## src/rtl/draw_pkg.sv

```systemverilog
// Shared widths, sprite attribute record and update-FSM states for the
// sprite drawing layer of the VGA pixel pipeline.
package draw_pkg;

   localparam int VGA_RGB_W = 12;
   localparam int VGA_CNT_W = 11;

   typedef struct packed {
      logic [11:0] x;
      logic [11:0] y;
      logic        hflip;
      logic        vflip;
      logic        en;
   } sprite_attr_t;

   typedef enum logic {
      UPD_IDLE,
      UPD_PENDING
   } upd_state_t;

endpackage

```

## src/rtl/vga_if.sv

```systemverilog
// VGA pixel-stream bundle passed between drawing layers.
interface vga_if;
   import draw_pkg::*;

   logic [VGA_CNT_W-1:0] hcount;
   logic [VGA_CNT_W-1:0] vcount;
   logic                 hsync;
   logic                 vsync;
   logic                 hblnk;
   logic                 vblnk;
   logic [VGA_RGB_W-1:0] rgb;

   modport in  (input  hcount, vcount, hsync, vsync, hblnk, vblnk, rgb);
   modport out (output hcount, vcount, hsync, vsync, hblnk, vblnk, rgb);
endinterface

```

## src/rtl/vga_delay.sv

```systemverilog
// Fixed-depth register delay line for the VGA timing fields, so they stay
// aligned with the colour path of a drawing layer.
module vga_delay
   import draw_pkg::*;
#(
   parameter int DEPTH = 1
) (
   input  logic                 clk,
   input  logic                 rst,
   input  logic [VGA_CNT_W-1:0] hcount_i,
   input  logic [VGA_CNT_W-1:0] vcount_i,
   input  logic                 hsync_i,
   input  logic                 vsync_i,
   input  logic                 hblnk_i,
   input  logic                 vblnk_i,
   output logic [VGA_CNT_W-1:0] hcount_o,
   output logic [VGA_CNT_W-1:0] vcount_o,
   output logic                 hsync_o,
   output logic                 vsync_o,
   output logic                 hblnk_o,
   output logic                 vblnk_o
);

   localparam int TW = 2 * VGA_CNT_W + 4;

   logic [TW-1:0] pipe_q [DEPTH];

   // All timing fields travel as one packed word down the shift chain.
   always_ff @(posedge clk) begin
      if (rst) begin
         for (int i = 0; i < DEPTH; i++) begin
            pipe_q[i] <= '0;
         end
      end else begin
         pipe_q[0] <= {hcount_i, vcount_i, hsync_i, vsync_i, hblnk_i, vblnk_i};
         for (int i = 1; i < DEPTH; i++) begin
            pipe_q[i] <= pipe_q[i-1];
         end
      end
   end

   assign {hcount_o, vcount_o, hsync_o, vsync_o, hblnk_o, vblnk_o} = pipe_q[DEPTH-1];

endmodule

```

## src/rtl/draw_sprite_ctl.sv

```systemverilog
// Overlays one W x H ROM bitmap onto the VGA stream with mirroring, enable and
// frame-synchronous attribute updates. DRAW_SPRITE_CTL_TRANSP_EN adds a colour key.
module draw_sprite_ctl
   import draw_pkg::*;
#(
   parameter int W       = 48,
   parameter int H       = 64,
   parameter int AX_W    = 6,
   parameter int AY_W    = 6,
   parameter int ROM_LAT = 1
`ifdef DRAW_SPRITE_CTL_TRANSP_EN
   ,
   parameter logic [VGA_RGB_W-1:0] TRANSP_KEY = 12'hF0F
`endif
) (
   input  logic                   clk,
   input  logic                   rst,
   input  logic                   upd_valid,
   output logic                   upd_ready,
   input  logic [11:0]            upd_x,
   input  logic [11:0]            upd_y,
   input  logic                   upd_hflip,
   input  logic                   upd_vflip,
   input  logic                   upd_en,
   input  logic [VGA_RGB_W-1:0]   rgb_pixel,
   output logic [AY_W+AX_W-1:0]   pixel_addr,
   vga_if.in                      vga_in,
   vga_if.out                     vga_out
);

   localparam int L  = ROM_LAT + 2;
   localparam int HD = ROM_LAT + 1;

   upd_state_t   state_q, state_d;
   sprite_attr_t active_q, active_d;
   sprite_attr_t shadow_q, shadow_d;
   logic         vblnk_q;
   logic         frameStart;
   logic         updFire;

   assign frameStart = vga_in.vblnk && !vblnk_q;
   assign updFire    = upd_valid && upd_ready;

   always_ff @(posedge clk) begin
      if (rst) begin
         state_q <= UPD_IDLE;
      end else begin
         state_q <= state_d;
      end
   end

   always_comb begin
      state_d = state_q;
      case (state_q)
         UPD_IDLE:    if (updFire)    state_d = UPD_PENDING;
         UPD_PENDING: if (frameStart) state_d = UPD_IDLE;
         default:                     state_d = UPD_IDLE;
      endcase
   end

   always_comb begin
      upd_ready = (state_q == UPD_IDLE);
   end

   // Active attributes only move at frame start so no frame shows a torn sprite.
   always_comb begin
      shadow_d = shadow_q;
      active_d = active_q;
      if (updFire) begin
         shadow_d = '{x: upd_x, y: upd_y, hflip: upd_hflip, vflip: upd_vflip, en: upd_en};
      end
      if (state_q == UPD_PENDING && frameStart) begin
         active_d = shadow_q;
      end
   end

   always_ff @(posedge clk) begin
      if (rst) begin
         shadow_q <= '0;
         active_q <= '0;
         vblnk_q  <= 1'b0;
      end else begin
         shadow_q <= shadow_d;
         active_q <= active_d;
         vblnk_q  <= vga_in.vblnk;
      end
   end

   logic [12:0]     hcExt, vcExt, xExt, yExt;
   logic            hit;
   logic [AX_W-1:0] dx, col;
   logic [AY_W-1:0] dy, row;

   // 13-bit compares keep a sprite parked near x=4095 from wrapping onto the screen.
   always_comb begin
      hcExt = {2'b00, vga_in.hcount};
      vcExt = {2'b00, vga_in.vcount};
      xExt  = {1'b0, active_q.x};
      yExt  = {1'b0, active_q.y};
      hit   = active_q.en
              && (hcExt >= xExt) && (hcExt < xExt + 13'(W))
              && (vcExt >= yExt) && (vcExt < yExt + 13'(H));
      dx    = AX_W'(hcExt - xExt);
      dy    = AY_W'(vcExt - yExt);
      col   = active_q.hflip ? AX_W'(W - 1) - dx : dx;
      row   = active_q.vflip ? AY_W'(H - 1) - dy : dy;
   end

   logic [AY_W+AX_W-1:0] pixelAddr_q;
   logic [HD-1:0]        hitPipe_q;
   logic [VGA_RGB_W-1:0] rgbPipe_q [HD];
   logic [VGA_RGB_W-1:0] rgbOut_q;
   logic                 hitD;
   logic [VGA_RGB_W-1:0] rgbD;
   logic                 drawSprite;

   always_ff @(posedge clk) begin
      if (rst) begin
         pixelAddr_q <= '0;
      end else begin
         pixelAddr_q <= hit ? {row, col} : '0;
      end
   end

   assign pixel_addr = pixelAddr_q;

   // Hit flag and background colour wait here for the ROM data to arrive.
   always_ff @(posedge clk) begin
      if (rst) begin
         hitPipe_q <= '0;
         for (int i = 0; i < HD; i++) begin
            rgbPipe_q[i] <= '0;
         end
      end else begin
         hitPipe_q[0] <= hit;
         rgbPipe_q[0] <= vga_in.rgb;
         for (int i = 1; i < HD; i++) begin
            hitPipe_q[i] <= hitPipe_q[i-1];
            rgbPipe_q[i] <= rgbPipe_q[i-1];
         end
      end
   end

   assign hitD = hitPipe_q[HD-1];
   assign rgbD = rgbPipe_q[HD-1];

`ifdef DRAW_SPRITE_CTL_TRANSP_EN
   assign drawSprite = hitD && (rgb_pixel != TRANSP_KEY);
`else
   assign drawSprite = hitD;
`endif

   always_ff @(posedge clk) begin
      if (rst) begin
         rgbOut_q <= '0;
      end else begin
         rgbOut_q <= drawSprite ? rgb_pixel : rgbD;
      end
   end

   assign vga_out.rgb = rgbOut_q;

   vga_delay #(
      .DEPTH(L)
   ) u_vga_delay (
      .clk      (clk),
      .rst      (rst),
      .hcount_i (vga_in.hcount),
      .vcount_i (vga_in.vcount),
      .hsync_i  (vga_in.hsync),
      .vsync_i  (vga_in.vsync),
      .hblnk_i  (vga_in.hblnk),
      .vblnk_i  (vga_in.vblnk),
      .hcount_o (vga_out.hcount),
      .vcount_o (vga_out.vcount),
      .hsync_o  (vga_out.hsync),
      .vsync_o  (vga_out.vsync),
      .hblnk_o  (vga_out.hblnk),
      .vblnk_o  (vga_out.vblnk)
   );

endmodule

```

## src/flat_wrapper.sv

```systemverilog
// flat-port wrapper written by rule: the top's interface ports become plain ports
module draw_sprite_ctl_flat import draw_pkg::*;
#(
   parameter int W       = 48,
   parameter int H       = 64,
   parameter int AX_W    = 6,
   parameter int AY_W    = 6,
   parameter int ROM_LAT = 1

)
  (clk, rst, upd_valid, upd_ready, upd_x, upd_y, upd_hflip, upd_vflip, upd_en, rgb_pixel, pixel_addr, vga_in_hcount, vga_in_vcount, vga_in_hsync, vga_in_vsync, vga_in_hblnk, vga_in_vblnk, vga_in_rgb, vga_out_hcount, vga_out_vcount, vga_out_hsync, vga_out_vsync, vga_out_hblnk, vga_out_vblnk, vga_out_rgb);
  vga_if vga_in_i ();
  vga_if vga_out_i ();
  input  logic clk;
  input  logic rst;
  input  logic upd_valid;
  output logic upd_ready;
  input  logic [11:0] upd_x;
  input  logic [11:0] upd_y;
  input  logic upd_hflip;
  input  logic upd_vflip;
  input  logic upd_en;
  input  logic [VGA_RGB_W-1:0] rgb_pixel;
  output logic [AY_W+AX_W-1:0] pixel_addr;
  input wire logic [$bits(vga_in_i.hcount)-1:0] vga_in_hcount;
  input wire logic [$bits(vga_in_i.vcount)-1:0] vga_in_vcount;
  input wire logic [$bits(vga_in_i.hsync)-1:0] vga_in_hsync;
  input wire logic [$bits(vga_in_i.vsync)-1:0] vga_in_vsync;
  input wire logic [$bits(vga_in_i.hblnk)-1:0] vga_in_hblnk;
  input wire logic [$bits(vga_in_i.vblnk)-1:0] vga_in_vblnk;
  input wire logic [$bits(vga_in_i.rgb)-1:0] vga_in_rgb;
  output wire logic [$bits(vga_out_i.hcount)-1:0] vga_out_hcount;
  output wire logic [$bits(vga_out_i.vcount)-1:0] vga_out_vcount;
  output wire logic [$bits(vga_out_i.hsync)-1:0] vga_out_hsync;
  output wire logic [$bits(vga_out_i.vsync)-1:0] vga_out_vsync;
  output wire logic [$bits(vga_out_i.hblnk)-1:0] vga_out_hblnk;
  output wire logic [$bits(vga_out_i.vblnk)-1:0] vga_out_vblnk;
  output wire logic [$bits(vga_out_i.rgb)-1:0] vga_out_rgb;
  assign vga_in_i.hcount = vga_in_hcount;
  assign vga_in_i.vcount = vga_in_vcount;
  assign vga_in_i.hsync = vga_in_hsync;
  assign vga_in_i.vsync = vga_in_vsync;
  assign vga_in_i.hblnk = vga_in_hblnk;
  assign vga_in_i.vblnk = vga_in_vblnk;
  assign vga_in_i.rgb = vga_in_rgb;
  assign vga_out_hcount = vga_out_i.hcount;
  assign vga_out_vcount = vga_out_i.vcount;
  assign vga_out_hsync = vga_out_i.hsync;
  assign vga_out_vsync = vga_out_i.vsync;
  assign vga_out_hblnk = vga_out_i.hblnk;
  assign vga_out_vblnk = vga_out_i.vblnk;
  assign vga_out_rgb = vga_out_i.rgb;
  draw_sprite_ctl #(.W(W), .H(H), .AX_W(AX_W), .AY_W(AY_W), .ROM_LAT(ROM_LAT)) u_core (.clk(clk), .rst(rst), .upd_valid(upd_valid), .upd_ready(upd_ready), .upd_x(upd_x), .upd_y(upd_y), .upd_hflip(upd_hflip), .upd_vflip(upd_vflip), .upd_en(upd_en), .rgb_pixel(rgb_pixel), .pixel_addr(pixel_addr), .vga_in(vga_in_i), .vga_out(vga_out_i));
endmodule
```

## config.mk

```make
export PLATFORM = ihp-sg13g2
export DESIGN_NAME = draw_sprite_ctl_flat
export DESIGN_NICKNAME = d
export VERILOG_FILES = /design/src/rtl/draw_pkg.sv /design/src/rtl/vga_if.sv /design/src/rtl/vga_delay.sv /design/src/rtl/draw_sprite_ctl.sv /design/src/flat_wrapper.sv
export SDC_FILE = /design/constraint.sdc
export NUM_CORES = 1
export LEC_CHECK = 0
export BUFFER_PORTS_ARGS = -buffer_cell sg13g2_buf_2
export CAP_MARGIN = 20
export CORE_MARGIN = 30
export CORE_UTILIZATION = 50
export CTS_BUF_LIST = sg13g2_buf_4 sg13g2_buf_8
export CTS_CLUSTER_DIAMETER = 50
export DETAILED_ROUTE_END_ITERATION = 8
export PLACE_DENSITY = 0.77
export SLEW_MARGIN = 20
export SYNTH_ARGS = -nofsm -noshare
export SYNTH_HDL_FRONTEND = slang
export SYNTH_SLANG_ARGS = --single-unit
```

## constraint.sdc

```tcl
create_clock -name clk -period 1.2 [get_ports clk]
set_input_delay 0.06 -clock clk [delete_from_list [all_inputs] [get_ports clk]]
set_output_delay 0.06 -clock clk [all_outputs]
set_load 0.02 [all_outputs]
```

==> results.md, run 1 <==
* Tapcells at 0
* Cell Chain, Critical Path: and2_1 -> o21ai_1 -> a21oi_1 -> or4_2 -> a22oi_1 -> o21ai_1 -> buf_2 -> nor3_2
* ANT cells at 0
* Synth area leader: dfrbpq_1
* Worst-margin pin slew at 0.269 ns
* Final Worst Setup Slack at -0.204 ns
* Critical Path Fanout Max at 7
* Type of the tightest min-delay check: in -> reg
* DR vias at 6169
* Most used cell along the critical path: o21ai_1
* Number of global-route vias before repair at approximately 6400
* FILL cells at 1312
* Period utilisation layout at 1.17
* Pre-Repair DR Iteration Count at 4
* WP data required at about 1.4 ns
* Mapped Avg Cell Area at about 18 um2
* Outcome: finished with violations
* First-pass GRT wire length at 41100 um
* Kind of critical path: reg -> reg
* # IOs at ~130
* Synth unique cells at 36
* Crit path launch type: register
* Post-Syn Instances at 790
* Max-fanout violation count at 1
* Avg WL per Cell at roughly 21 um
* Max-Slew Margin vs Limit at 0.893
* Die W at 230 um
* Initial Utilization at 0.513
* Maximum capacitance violations at 0
* Fmax at 0.712 GHz
* Final HPWL DP at 20200 um
* Die area at 52900 um2
* Clock buffer count from CTS at ~50
* Cell count after placement at around 1200
* Share of the synthesized area in the top cell type at 0.620
* GPL Wtd Cong at 0.521
* TritonCTS sink count at 183
* PortBufs at 130
* First DRT Iteration DRCs at 279
* Vias per cell at 4.80
* Fin. Hold Viols at 0
* Total track usage at 0.0678
* Seq cells post-synth at approximately 180
* Most frequent cells in the layout: tiehi, dfrbpq_1, buf_2
* Fraction of layout cells with a size suffix above 1 at 0.171
* Layout area overhead at 36.1%
* H-tree depth at 5
* DRT antenna net count at 0
* Final setup vio count at 13
* Sequential element share of the synthesized area at 0.620
* Clock Latency Late Sink at 0.31 ns
* Core area at ~28000 um2
* Unrepaired setup endpoints after global routing: yes
* CP peak stage delay at approximately 0.25 ns
* P_leak at 660 nW
* Synthesized area at 14500 um2
* DRC viols at 0
* Placement Rows at 44
* GRT Residual Overflow at 0
* Die height at around 230 um
* Min Tclk post-route at 1.40 ns
* Slowest-stage cell, CP: or4_2
* Warnings, synthesis at 2
* Post-Route Utilization at 0.698
* Setup Skew at slightly below 0.008 ns
* Max-slew violations at 0
* Largest net degree at the start of global routing at 17
* Failing checks: fanout limit, setup timing
* Critical path arrival at approximately 1.6 ns
* NumNets Final at 1357
* Peak supply drop at 0.0122 V
* Hold path depth at 3
* Most common cell after layout, fill and taps aside: tiehi
* R2R depth at 8
* Pwr/cell area at 712 nW/um2
* Clk root buf: buf_8
* Routed wire length at roughly 26000 um
* Worst-path clk slew at 0.03 ns
* Layout Cells excl Fill at ~1300
* Area contributors post-synth: dfrbpq_1, nor2b_1, nand2_1
* Clock Path Buffers at 3
* CTS tree: built
* Setup crit end kind: register
* Main synth FF type: dfrbpq_1
* Initial antenna violation count at 0
-- metal layers --
layer / up-vias / global-route usage / routed length (um)
Metal5: - / 0 / 1
Metal4: 2 / 0.000336 / 831
Metal3: 153 / 0.101 / 10700
Metal2: 2534 / 0.179 / 14900
Metal1: 3480 / - / -
-- per-stage QoR --
step / hold WS, ns / total power, mW / worst slack (ns) / TNS, ns / area [um2]
after CTS: 0.00361 / 14.1 / -0.215 / -2.63 / 19600
after detailed placement: 0.214 / 9.24 / -0.216 / -2.56 / 17300
after global routing: 0.00421 / 14.4 / -0.310 / -3.69 / 19700
after floorplan: 0.150 / 9.01 / -0.129 / -1.38 / 15800
final: 0.0164 / 14.0 / -0.204 / -2.33 / 19700
after global placement: 0.213 / 9.22 / -0.143 / -1.73 / 17300
-- sequential cells by signal (all words and copies together), names as in the netlist --
name / count
u_core.active_q: 27
u_core.hitPipe_q: 2
u_core.pixel_addr: 12
u_core.rgbPipe_q: 24
u_core.shadow_q: 27
u_core.state_q: 1
u_core.u_vga_delay.pipe_q: 78
u_core.vga_out.rgb: 12
-- worst paths after layout --
kind / start / end / slack [ns]
max: u_core.active_q[10] / u_core.pixel_addr[3] / -0.20
min: vga_in_vcount[0] / u_core.u_vga_delay.pipe_q[0][4] / 0.02
max reg2reg: u_core.active_q[10] / u_core.pixel_addr[3] / -0.20
min reg2reg: u_core.rgbPipe_q[0][5] / u_core.rgbPipe_q[0][17] / 0.25
-- layout make-up --
type | instances | area [um2] | area share
clock buffers | 49 | 1160 | 0.0587
clock inverters | 9 | 49.0 | 0.00249
inverters | 16 | 87.1 | 0.00442
multi-input cells | 514 | 4820 | 0.245
flip-flops and latches | 183 | 8970 | 0.456
tie cells | 183 | 1330 | 0.0675
repair buffers | 330 | 3270 | 0.166
-- cell usage after synthesis, types with 2 or more instances --
master / instances
dfrbpq_1: 183
nand2_1: 133
nor2b_1: 114
a21oi_1: 83
buf_1: 61
nand2b_1: 31
nor2_1: 27
o21ai_1: 22
xnor2_1: 21
inv_1: 16
nor3_1: 15
a221oi_1: 9
buf_2: 9
nor3_2: 9
xor2_1: 9
a21o_1: 6
nand3_1: 5
or2_1: 5
nand3b_1: 4
a22oi_1: 3
buf_4: 3
buf_8: 3
nand4_1: 3
and2_1: 2
nand2b_2: 2
nor4_1: 2
-- power breakdown --
| part | switching, mW | internal, mW |
|---|---|---|
| Combinational | 0.391 | 0.403 |
| Clock | 1.66 | 3.01 |
| Sequential | 0.0418 | 8.50 |
| Total | 2.10 | 11.9 |
-- critical path: cells and delay by family (launching register included) --
family	cells	cell delay, ns
simple gates	3	0.47
compound gates	4	0.45
flops	1	0.22
buf+inv	1	0.13
-- cell families (layout without fill, tap and decap cells) --
group                  Yosys count  after routing  share of synthesized area
flip-flops                     183            183                      0.620
AND/OR/NAND/NOR                360            360                      0.216
AO/OA/AOI/OAI                  123            123                     0.0824
buffers and inverters           92            404                     0.0502
XOR/XNOR                        30             30                     0.0301
other                            1            183                   0.000502
multiplexers                     1              1                    0.00125
-- repair_timing --
action                                 CTS  global route
setup buffers                            3             1
hold buffers                            66             1
gates resized for setup                  8             4
setup endpoints to repair               13            15
cloned                                   0             0
endpoints found under the hold margin   66             1
pin swaps                               16            12
Note: power is estimated with default switching activity, not from simulation.
==> run 2, diff against run 1 <==
- CELL_PAD_IN_SITES_DETAIL_PLACEMENT: not set -> 0
- CELL_PAD_IN_SITES_GLOBAL_PLACEMENT: not set -> 1
- CORE_UTILIZATION: 50 -> 42
- PLACE_DENSITY: 0.77 -> 0.79
==> run 2 against run 1 <==
  * The run still ends with fanout limit, setup timing unresolved
  * First-iteration DRC count down 1.8%
  * Core utilization down 12 points
  * Sequential cell count unchanged
  * Die area up 14%
  * Count of clock-buffer cells in the layout unchanged
  * Combinational power about the same
  * Clock power up 1%
  * Non-clock buffer count up 17
  * Via count down 2.4%
  * Total power up 0.35%
  * Critical path depth unchanged
  * Global-route usage down 0.87 points
  * Highest routed layer is now Metal4
==> results.md, run 2 (synthesized netlist as in run 1, its figures left out) <==
* Outcome: finished with violations
* Initial antenna violation count at 0
* R2R depth at 8
* Largest net degree at the start of global routing at 17
* Critical Path Fanout Max at 8
* H-tree depth at 5
* ANT cells at 0
* TritonCTS sink count at 183
* Die height at between 200 and 250 um
* # IOs at 131
* Cell count after placement at approximately 1200
* NumNets Final at between 1000 and 1500
* Pre-Repair DR Iteration Count at 4
* Peak supply drop at 0.0207 V
* Worst-margin pin slew at 0.279 ns
* DRT antenna net count at 0
* Max reg flops at 78
* PortBufs at 130
* Total track usage at 0.0591
* Hold path depth at 3
* Die area at 60300 um2
* WHS at 0.0129 ns
* P_leak at 1020 nW
* Final HPWL DP at 20500 um
* Max-fanout violation count at 1
* Setup crit end kind: register
* Initial Utilization at 0.421
* Largest registers: u_core.u_vga_delay.pipe_q (78), u_core.active_q (27), u_core.shadow_q (27)
* Core area at ~34000 um2
* Fmax at 0.698 GHz
* Crit path launch type: register
* Die W at 246 um
* Max-slew violations at 0
* Layout area overhead at 36.8%
* Most frequent cells in the layout: tiehi, dfrbpq_1, buf_1
* Avg WL per Cell at 20.5 um
* Vias per cell at 4.63
* Critical path arrival at 1.61 ns
* Tapcells at 0
* GPL Wtd Cong at around 0.52
* Fraction of layout cells with a size suffix above 1 at 0.161
* Failing checks: fanout limit, setup timing
* Most flop-heavy register: u_core.u_vga_delay.pipe_q
* DR vias at ~6000
* GRT Residual Overflow at 0
* Clock buffer count from CTS at 49
* WP data required at 1.37 ns
* Placement Rows at between 40 and 50
* Worst-path clk slew at 0.03 ns
* Slowest-stage cell, CP: o21ai_1
* Kind of critical path: reg -> reg
* Period utilisation layout at 1.19
* Routed wire length at 26700 um
* Min Tclk post-route at roughly 1.4 ns
* FILL cells at 1889
* Max-Slew Margin vs Limit at 0.889
* Number of global-route vias before repair at between 6000 and 7000
* Maximum capacitance violations at 0
* DRC viols at 0
* Pwr/cell area at 710 nW/um2
* Type of the tightest min-delay check: in -> reg
* CP peak stage delay at 0.25 ns
* Layout Cells excl Fill at 1301
* Clk root buf: buf_8
* Cell Chain, Critical Path: o21ai_1 -> or4_1 -> and4_2 -> o21ai_1 -> a221oi_1 -> o21ai_1 -> buf_4 -> nor3_2
* Most common cell after layout, fill and taps aside: tiehi
* First-pass GRT wire length at approximately 42000 um
* Fin. Hold Viols at 0
* Setup Skew at 0.00699 ns
* First DRT Iteration DRCs at between 200 and 300
* Final Worst Setup Slack at -0.232 ns
* Clock Path Buffers at 3
* Unrepaired setup endpoints after global routing: yes
* Clock Latency Late Sink at approximately 0.30 ns
* Most used cell along the critical path: o21ai_1
* Final setup vio count at 13
* CTS tree: built
## run 2: changes by cell type in the layout (fill, tap and decap cells not counted), moves of 2 or more
| cell | previous run | this run |
|---|---|---|
| buf_1 | 120 | 142 |
| buf_2 | 141 | 135 |
| dfrbpq_1 | 180 | 182 |
| dfrbpq_2 | 3 | 1 |
| nor3_1 | 10 | 12 |
| nor3_2 | 14 | 12 |
## run 2: cell type report
cell class	instances	area, um2	area share
repair buffers	347	3400	0.172
flip-flops and latches	183	8970	0.453
tie cells	183	1330	0.0671
multi-input cells	514	4800	0.243
inverters	16	87.1	0.00440
clock inverters	9	49.0	0.00248
clock buffers	49	1160	0.0584
## run 2: layer usage
| layer | vias up | GRT usage | routed length (um) |
|---|---|---|---|
| Metal1 | 3509 | - | - |
| Metal2 | 2477 | 0.151 | 15400 |
| Metal4 | 0 | 0 | 227 |
| Metal5 | - | 0 | 0 |
| Metal3 | 37 | 0.0913 | 11000 |
## run 2: worst paths after layout
path / startpoint / end / slack (ns)
hold / removal: vga_in_hcount[1] / u_core.u_vga_delay.pipe_q[0][16] / 0.01
setup reg to reg: u_core.active_q[19] / u_core.pixel_addr[8] / -0.23
hold reg to reg: u_core.u_vga_delay.pipe_q[0][45] / u_core.u_vga_delay.pipe_q[0][71] / 0.25
setup / recovery: u_core.active_q[19] / u_core.pixel_addr[8] / -0.23
## run 2: metrics by stage
| stage | total power [mW] | TNS (ns) | cell area [um2] | utilization | worst slack, ns |
|---|---|---|---|---|---|
| after floorplan | 9.01 | -1.38 | 15800 | - | -0.129 |
| after global placement | 9.24 | -2.41 | 17400 | 0.508 | -0.195 |
| after detailed placement | 9.25 | -3.01 | 17400 | 0.508 | -0.253 |
| after CTS | 14.2 | -3.22 | 19800 | 0.576 | -0.258 |
| after global routing | 14.5 | -4.93 | 19800 | 0.577 | -0.393 |
| final | 14.1 | -2.91 | 19800 | 0.577 | -0.232 |
## run 2: worst max-delay path: cells and delay by family (launching register included)
kind,cells,cell delay [ns]
compound gates,4,0.55
flops,1,0.18
buf+inv,1,0.14
simple gates,3,0.44
## run 2: power breakdown
group          internal [mW]  switching, mW
combinational          0.408          0.383
sequential              8.50         0.0439
clock                   3.01           1.71
## run 2: what timing repair did
| item | CTS | global route |
|---|---|---|
| setup buffers | 1 | 1 |
| setup endpoints to repair | 13 | 13 |
| endpoints found under the hold margin | 67 | 0 |
| hold buffers | 67 | 0 |
| resized for setup | 4 | 2 |
| pin swaps | 13 | 7 |
==> run 3, diff against run 2 <==
- ABC_AREA: not set -> 1
- CTS_CLUSTER_DIAMETER: 50 -> not set
- MAX_ROUTING_LAYER: not set -> Metal4
==> run 3 against run 2 <==
  * The flow still finishes with violations (fanout limit, setup timing)
  * Hold slack gained 0.014 ns
  * Global-route usage grew 2.3 points
  * Final area is essentially flat
  * Clock skew grew 0.0054 ns
  * Final cell count grew 1.4%
  * Combinational power grew 37%
  * Sequential power grew 1%
  * Maximum frequency shrank 4.0%
  * Sequential share of layout area is essentially flat
  * Sequential cell count is the same
  * Area after synthesis shrank 2.6%
  * First-iteration DRC count shrank 31%
  * Critical path type unchanged
==> results.md, run 3 <==
* Core area at 33200 um2
* H-tree depth at 5
* Worst-margin pin slew at 0.233 ns
* Initial Utilization at 0.424
* Most flop-heavy register: u_core.u_vga_delay.pipe_q
* TritonCTS sink count at ~180
* Main synth FF type: dfrbpq_1
* Avg WL per Cell at 19.7 um
* Critical Path Fanout Max at 5
* PortBufs at 130
* Fmax at 0.670 GHz
* DR vias at 5931
* P_leak at roughly 960 nW
* Synthesized area at ~14000 um2
* Max reg flops at 78
* Total track usage at 0.0822
* Min Tclk post-route at roughly 1.5 ns
* Clock Latency Late Sink at 0.31 ns
* Type of the tightest min-delay check: in -> reg
* Fin. Hold Viols at 0
* # IOs at 131
* Final setup vio count at 13
* Seq cells post-synth at between 150 and 200
* FILL cells at approximately 1800
* Clk root buf: buf_8
* Period utilisation layout at 1.24
* Fraction of layout cells with a size suffix above 1 at 0.182
* CTS tree: built
* Die height at between 200 and 250 um
* Worst r2r dst: u_core.pixel_addr[4]
* Critical Path Start: u_core.active_q[16]
* Worst R2R Start: u_core.active_q[16]
* Clock buffer count from CTS at a little under 50
* Setup Skew at 0.0124 ns
* Vias per cell at 4.50
* Hold path depth at 4
* Outcome: finished with violations
* Placement Rows at 48
* WP data required at around 1.4 ns
* Share of the synthesized area in the top cell type at 0.637
* Cell family with most CP delay: simple AND/OR/NAND/NOR gates
* Crit path launch type: register
* Max-Slew Margin vs Limit at 0.907
* Largest net degree at the start of global routing at 17
* Setup crit end kind: register
* Setup TNS at -3.59 ns
* Multi-input combinational cell area at 3970 um2
* Post-Syn Instances at 774
* HP Start: vga_in_vcount[10]
* Warnings, synthesis at 2
* Mapped Avg Cell Area at 18.2 um2
* NumNets Final at 1392
* Register area at about 9000 um2
* Pre-Repair DR Iteration Count at 6
* Initial antenna violation count at 0
* Final HPWL DP at 19600 um
* WHS at 0.0269 ns
* Failing checks: fanout limit, setup timing
* Largest registers: u_core.u_vga_delay.pipe_q (78), u_core.active_q (27), u_core.shadow_q (27)
* Most common cell after layout, fill and taps aside: tiehi
* Number of global-route vias before repair at 6473
* Unrepaired setup endpoints after global routing: yes
* ANT cells at 0
* Worst-path clk slew at ~0.03 ns
* R2R depth at 17
* Slowest-stage cell, CP: dfrbpq_1
* Most common cell in the netlist: dfrbpq_1
* Die area at ~59000 um2
* Final Worst Setup Slack at -0.292 ns
* Kind of critical path: reg -> reg
* Clock Path Buffers at 3
* R2R Setup Slk at -0.29 ns
* Sequential element share of the synthesized area at 0.637
* Area contributors post-synth: dfrbpq_1, nor2b_1, o21ai_1
* Die W at 243 um
* DRT antenna net count at 0
* Most used cell along the critical path: nand2_2
* DRC viols at 0
* CP peak stage delay at 0.18 ns
* Maximum capacitance violations at 0
* First DRT Iteration DRCs at 190
* Layout area overhead at 40.4%
* Synth top cells by count: dfrbpq_1, inv_1, nor2b_1, o21ai_1, a21oi_1
* Cell Chain, Critical Path: inv_2 -> nor2_2 -> o21ai_1 -> buf_1 -> nand2_2 -> nand2_2 -> nand2_2 -> nand2_2 -> nand2b_2 -> nand3_1 -> nand2_1 -> nand2_2 -> nand3_1 -> a21oi_2 -> nand2_2 -> buf_4 -> nor3_2
* Tapcells at 0
* Critical path arrival at 1.67 ns
* Peak supply drop at 0.0149 V
* Routed wire length at 26000 um
* Pwr/cell area at roughly 730 nW/um2
* Max-fanout violation count at 1
* GPL Wtd Cong at 0.640
* Synth area leader: dfrbpq_1
* Most frequent cells in the layout: tiehi, dfrbpq_1, buf_1
* First-pass GRT wire length at 40400 um
* Worst path bufs/invs at 3
* GRT Residual Overflow at 0
* Max-slew violations at 0
* Hold Path End: u_core.u_vga_delay.pipe_q[0][14]
* Synth unique cells at 29
[run 3: logic make-up (layout without fill, tap and decap cells)]
| group | Yosys count | in the layout | share of synthesized area |
|---|---|---|---|
| AO/OA/AOI/OAI | 161 | 161 | 0.107 |
| XOR/XNOR | 36 | 36 | 0.0371 |
| buffers and inverters | 182 | 545 | 0.0822 |
| flip-flops | 183 | 183 | 0.637 |
| other | 1 | 183 | 0.000515 |
| AND/OR/NAND/NOR | 211 | 211 | 0.136 |
[run 3: timing repair]
item	CTS	global route
endpoints found under the hold margin	72	1
hold buffers	72	1
gates resized for setup	4	3
endpoints found under the setup margin	13	13
pin swaps	3	5
setup buffers	20	3
[run 3: power breakdown]
part	switching, mW	internal, mW	total [mW]
combinational	0.535	0.540	1.08
clock	1.72	3.01	4.73
sequential	0.0687	8.57	8.63
total	2.32	12.1	14.4
[run 3: worst register-to-register path, stage delays in order, from the launching register on]
cell	delay (ns)
dfrbpq_1	0.18
inv_2	0.04
nor2_2	0.03
o21ai_1	0.13
buf_1	0.11
nand2_2	0.05
nand2_2	0.04
nand2_2	0.05
nand2_2	0.04
nand2b_2	0.05
nand3_1	0.04
nand2_1	0.06
nand2_2	0.05
nand3_1	0.09
a21oi_2	0.08
nand2_2	0.12
buf_4	0.12
nor3_2	0.08
[run 3: through the flow]
stage,area [um2],std cells,power [mW],worst slack [ns],utilization
6_report,19800,1319,14.4,-0.292,0.596
5_1_grt,19800,1319,15.0,-0.465,0.596
4_1_cts,19700,1316,14.5,-0.234,0.595
3_5_place_dp,17200,1166,9.60,-0.228,0.518
3_3_place_gp,17200,1166,9.58,-0.184,0.518
2_1_floorplan,15400,956,9.27,-0.0606,-
[run 3: worst max path at each step]
stage                            endpoint  cells after the start
global placement     u_core.pixel_addr[4]                     16
global route         u_core.pixel_addr[4]                     17
CTS                 u_core.pixel_addr[10]                     16
floorplan            u_core.pixel_addr[4]                     16
finish               u_core.pixel_addr[4]                     17
detailed placement  u_core.pixel_addr[10]                     16
[run 3: per-layer routing]
layer / global-route usage / share of wire / routed length (um)
Metal2: 0.140 / 0.54 / 14000
Metal3: 0.101 / 0.45 / 11800
Metal4: 0.000369 / 0.0098 / 254
Metal5: - / 0 / 0
[run 3: area by class of cell]
cell class | count | share of cell area
clock buffers | 49 | 0.0584
clock inverters | 9 | 0.00248
inverters | 121 | 0.0341
multi-input cells | 408 | 0.201
flip-flops and latches | 183 | 0.453
tie cells | 183 | 0.0671
repair buffers | 366 | 0.184
